`config.mk`:
```
export PLATFORM = asap7
export DESIGN_NAME = bus_responder
export DESIGN_NICKNAME = d
export VERILOG_FILES = /design/src/rtl/bus_responder.sv
export SDC_FILE = /design/constraint.sdc
export NUM_CORES = 2
export LEC_CHECK = 0
export BUFFER_PORTS_ARGS = -buffer_cell BUFx4_ASAP7_75t_R
export CAP_MARGIN = 20
export CORE_UTILIZATION = 65
export CORNER = WC
export CTS_CLUSTER_SIZE = 10
export DETAILED_ROUTE_END_ITERATION = 16
export PLACE_DENSITY = 0.82
export SYNTH_ARGS = -nofsm -noshare
export SYNTH_HDL_FRONTEND = slang
export SYNTH_SLANG_ARGS = --single-unit
```
`constraint.sdc`:
```
# times in ps, capacitances in fF
create_clock -name clk -period 1710 [get_ports clk]
set_input_delay 85.5 -clock clk [delete_from_list [all_inputs] [get_ports clk]]
set_output_delay 85.5 -clock clk [all_outputs]
set_load 1 [all_outputs]
```
`src/rtl/bus_responder.sv`:
```
// bus_responder: memory-mapped byte RAM target for the executer's CPU bus.
// Decodes a 2^ADDR_BITS window at BASE_ADDR, inserts 0..7 wait states and
// completes each transfer with a one-cycle ready pulse on a four-phase
// req/ready handshake. Vector ports are numbered with the highest index as MSB.
module bus_responder #(
    parameter logic [15:0] BASE_ADDR = 16'hE000,
    parameter int          ADDR_BITS = 8
) (
    input  logic        clk,
    input  logic        nReset,
    input  logic        req,
    input  logic        rnw,
    input  logic [15:0] addr,
    input  logic [7:0]  wdata,
    input  logic [2:0]  waitStates,
    output logic [7:0]  rdata,
    output logic        nRdOE,
    output logic        ready,
    output logic        selected
);

    localparam int DEPTH = 1 << ADDR_BITS;

    typedef enum logic [1:0] {
        IDLE    = 2'd0,
        WAIT    = 2'd1,
        ACK     = 2'd2,
        RECOVER = 2'd3
    } state_t;

    state_t                 state_r;
    state_t                 state_nxt_s;
    logic [2:0]             count_r;
    logic [2:0]             count_nxt_s;
    logic                   rnw_r;
    logic [ADDR_BITS-1:0]   addr_r;
    logic [7:0]             wdata_r;
    logic [7:0]             rdata_r;
    logic                   nrdoe_r;
    logic                   ready_r;
    logic                   selected_r;
    logic                   selected_nxt_s;
    logic                   hit_s;
    logic                   accept_s;
    logic                   enter_ack_s;
    logic                   rd_rnw_s;
    logic [ADDR_BITS-1:0]   rd_addr_s;
    logic [7:0]             mem_r [DEPTH];

    // Window decode: only the bits above the RAM index take part.
    assign hit_s = req && (addr[15:ADDR_BITS] == BASE_ADDR[15:ADDR_BITS]);

    assign rdata    = rdata_r;
    assign nRdOE    = nrdoe_r;
    assign ready    = ready_r;
    assign selected = selected_r;

    // Next-state, wait counter and selected flag for the transfer sequencer.
    always_comb begin
        state_nxt_s    = state_r;
        count_nxt_s    = count_r;
        selected_nxt_s = selected_r;
        accept_s       = 1'b0;
        case (state_r)
            IDLE: begin
                if (hit_s) begin
                    accept_s       = 1'b1;
                    selected_nxt_s = 1'b1;
                    if (waitStates == 3'd0) begin
                        state_nxt_s = ACK;
                    end else begin
                        state_nxt_s = WAIT;
                        count_nxt_s = waitStates;
                    end
                end else begin
                    state_nxt_s = IDLE;
                end
            end
            WAIT: begin
                if (!req) begin
                    // Initiator gave up: drop the transfer without side effects.
                    state_nxt_s    = IDLE;
                    selected_nxt_s = 1'b0;
                    count_nxt_s    = 3'd0;
                end else if (count_r == 3'd1) begin
                    state_nxt_s = ACK;
                    count_nxt_s = 3'd0;
                end else begin
                    count_nxt_s = count_r - 3'd1;
                end
            end
            ACK: begin
                state_nxt_s = RECOVER;
            end
            RECOVER: begin
                selected_nxt_s = 1'b0;
                if (!req) begin
                    state_nxt_s = IDLE;
                end else begin
                    state_nxt_s = RECOVER;
                end
            end
            default: begin
                state_nxt_s    = IDLE;
                count_nxt_s    = 3'd0;
                selected_nxt_s = 1'b0;
            end
        endcase
        // Entering ACK from IDLE uses the live bus; from WAIT the latched copy.
        enter_ack_s = (state_nxt_s == ACK);
        rd_rnw_s    = (state_r == IDLE) ? rnw : rnw_r;
        rd_addr_s   = (state_r == IDLE) ? addr[ADDR_BITS-1:0] : addr_r;
    end

    // Sequencer state and wait counter.
    always_ff @(posedge clk) begin
        if (!nReset) begin
            state_r <= IDLE;
            count_r <= 3'd0;
        end else begin
            state_r <= state_nxt_s;
            count_r <= count_nxt_s;
        end
    end

    // Transfer latches and registered bus outputs.
    always_ff @(posedge clk) begin
        if (!nReset) begin
            rnw_r      <= 1'b0;
            addr_r     <= '0;
            wdata_r    <= 8'h00;
            rdata_r    <= 8'h00;
            nrdoe_r    <= 1'b1;
            ready_r    <= 1'b0;
            selected_r <= 1'b0;
        end else begin
            ready_r    <= enter_ack_s;
            nrdoe_r    <= !(enter_ack_s && rd_rnw_s);
            selected_r <= selected_nxt_s;
            if (accept_s) begin
                rnw_r   <= rnw;
                addr_r  <= addr[ADDR_BITS-1:0];
                wdata_r <= wdata;
            end
            if (enter_ack_s && rd_rnw_s) begin
                rdata_r <= mem_r[rd_addr_s];
            end
        end
    end

    // RAM write commits on the edge leaving ACK; a reset on that edge cancels it.
    always_ff @(posedge clk) begin
        if (nReset && (state_r == ACK) && !rnw_r) begin
            mem_r[addr_r] <= wdata_r;
        end
    end

endmodule
```
==> impl_metrics.json <==
{
  "slowest_stage": "OA211x2",
  "num_rows": 176,
  "r2r_cells": 11,
  "ios": 42,
  "min_from": "req",
  "path_clk_slew_ps": 17,
  "fmax_mhz": 794,
  "wl_per_cell_um": 3.83,
  "ant_nets": 0,
  "synth_flop_cell": "DFFHQNx1",
  "hold_violations": 0,
  "drive_above_1_share_pct": 12.6,
  "drt-initial-drc-count": 3874,
  "cts_tree": "done",
  "multiInputGateArea_um2": 774,
  "synth.largest_area_cell": "DFFHQNx1",
  "power_density_nw_per_um2": 1840,
  "grt_overflow": 0,
  "cts_buffer_depth": 3,
  "yosysSeqAreaShare_pct": 40.9,
  "worst-path-buf-inv": 2,
  "die-area_um2": 2480,
  "synth_fp_nets": 11024,
  "finalWirelength_um": 41000,
  "ys_ff_latch": 2081,
  "seq_area_um2": 607,
  "syn_to_final_growth_pct": 3.49,
  "dp_hpwl_um": 24800,
  "cap_violations": 0,
  "groute.usage.overall_pct": 19.0,
  "hold_depth": 4,
  "fin_nets": 10271,
  "power.leakage_nw": 19800,
  "slew_violations": 0,
  "ys_async_sr_fraction_pct": 0,
  "ff2ff_setup_slack_ps": 451,
  "clk_latency_ps": 172,
  "synth_cells": 10993,
  "first_pass_iters": 6,
  "netlist-cell-type-count": 46,
  "drc": 0,
  "tns_ps": 0,
  "setup_viol": 0,
  "clock_skew_ps": 25.5,
  "gp_congestion": 0.658,
  "die_x_um": 49.8,
  "setup_ws_ps": 451,
  "period_share_pct": 73.6,
  "via_per_inst": 10.5,
  "crit_family": "compound AO/OA/AOI/OAI gates",
  "slowest_delay_ps": 160,
  "crit_top_cell": "OA211x2",
  "finalCriticalPeriod_ps": 1259,
  "cp.required_ps": 1871,
  "io_buffers": 41,
  "cts_buffers": 226,
  "worstMarginPinSlew_ps": 315,
  "crit_path_end_kind": "flip-flop",
  "htreeDepth": 4,
  "coreArea_um2": 2270,
  "cp-start-kind": "flip-flop",
  "hold_path_class": "primary input to flip-flop",
  "syn_area_um2": 1490,
  "grt_max_degree": 100,
  "cts_setup_buffers": 0,
  "cp_cell_sequence": "NAND2x2, BUFx2, NAND2x1, OA211x2, BUFx5, AO33x2, AO221x1, OA211x2, OA31x2, OR5x1, OA211x2",
  "crit_arrival_ps": 1420,
  "synth_common_cells": "AND3x1 (2,811), DFFHQNx1 (2,081), AOI21x1 (2,077)",
  "cp-startpoint": "state_r[1]",
  "yosysMostFrequentCell": "AND3x1",
  "clockRootBuffer": "BUFx16f",
  "die_h_um": 49.8,
  "clock_sinks": 2081,
  "routed-via-count": 112054,
  "r2r-end": "rdata[3]",
  "start_util_pct": 65.5,
  "fillerInstances": 10304,
  "grt_pass1_vias": 97285,
  "status": "complete, no violations",
  "slew_headroom_pct": 1.43,
  "grt_pass1_wl_um": 59500,
  "max-vdd-ir-drop_mv": 1.52,
  "rr_startpoint": "state_r[1]",
  "dp_slack_ps": 503,
  "critPathKind": "flip-flop to flip-flop",
  "synth_warnings": 1,
  "hold_end": "state_r[0]",
  "grt_setup_unrepaired": "no",
  "cts_resized": 0,
  "synth_top_area_share_pct": 40.9,
  "cp_max_fo": 42,
  "synthTopCellsByArea": "DFFHQNx1 (41%), AND3x1 (17%), AOI21x1 (16%), BUFx2 (5.5%), NAND2x1 (2.7%)",
  "antenna_cells": 0,
  "syn_avg_cell_area_um2": 0.135
}
==> kinds of logic after synthesis <==
logic type	Yosys count	synth area share [%]
and+or+nand+nor	3854	23.0
buffers and inverters	1435	7.01
AOI/OAI and AO/OA	3623	29.2
DFF	2081	40.9
==> worst max-delay path by stage <==
stage                           to  cells past startpoint  slack [ps]
after floorplan           rdata[0]                     14        1057
after global placement    rdata[3]                     11         521
after detailed placement  rdata[3]                     11         503
after CTS                 rdata[3]                     11         492
after global routing      rdata[3]                     11         439
final                     rdata[3]                     11         451
==> routing by layer <==
metal / routed length, µm / vias to the layer above / track usage (%)
M3: 19800 / 11638 / 38.4
M1: - / 38364 / -
M6: 133 / 4 / 0.347
M7: 28 / - / 0.0952
M5: 1900 / 84 / 5.54
M4: 7340 / 1263 / 6.85
M2: 11800 / 60701 / 42.2
==> report_power, final <==
group          switching, W  leakage, nW  internal, W
Clock              0.000469         2350      0.00107
Sequential      0.000000577         6940      0.00114
Combinational     0.0000765        10500    0.0000475
==> tightest hold or removal path, cell delays in order <==
cell and delay [ps]:
BUFx4 40, NOR2x1 21, OA22x2 40, NOR2x1 17
==> registers in the layout, indices dropped and copies added (netlist names) <==
name      count
state_r       2
selected      1
rdata         8
count_r       3
rnw_r         1
mem_r      2048
nRdOE         1
addr_r        8
wdata_r       8
ready         1
==> area by class of cell <==
| class | instances | area share (%) |
|---|---|---|
| inverters | 161 | 0.461 |
| flip-flops and latches | 2081 | 39.5 |
| clock buffers | 255 | 6.63 |
| well taps | 441 | 0.837 |
| repair buffers | 293 | 1.89 |
| multi-input cells | 7477 | 50.4 |
| clock inverters | 13 | 0.317 |
==> metrics by stage <==
stage	hold WS [ps]	total power [W]	instances	utilization [%]	cell area (µm²)
after floorplan	74.4	0.00129	10993	-	1490
after global placement	75.9	0.00131	10427	63.0	1430
after detailed placement	76.9	0.00131	10427	63.0	1430
after CTS	0.114	0.00282	10721	67.8	1540
after global routing	9.27	0.00286	10721	67.8	1540
final	15.3	0.00283	10721	67.8	1540
==> placed cells by master (no fill, tap or decap), types with 35 or more instances in the layout <==
| cell | n |
|---|---|
| AND2x2 | 70 |
| AND3x1 | 2811 |
| AND4x1 | 35 |
| AO21x1 | 336 |
| AO221x1 | 50 |
| AO32x1 | 46 |
| AO33x2 | 54 |
| AOI211x1 | 171 |
| AOI21x1 | 2077 |
| BUFx2 | 104 |
| BUFx24 | 228 |
| BUFx3 | 61 |
| BUFx4 | 41 |
| BUFx5 | 91 |
| DFFHQNx1 | 2073 |
| INVx1 | 159 |
| NAND2x1 | 456 |
| OA211x2 | 120 |
| OA21x2 | 253 |
| OA22x2 | 48 |
| OA33x2 | 111 |
| OAI21x1 | 237 |
| OAI22x1 | 53 |
| OR3x1 | 338 |
| OR4x1 | 60 |
| OR5x1 | 35 |
==> what timing repair did <==
item / CTS / global route
hold endpoints to repair: 17 / 0
endpoints found under the setup margin: 0 / 0
hold buffers: 26 / 0
No activity file was read; power rests on OpenSTA's default activity.
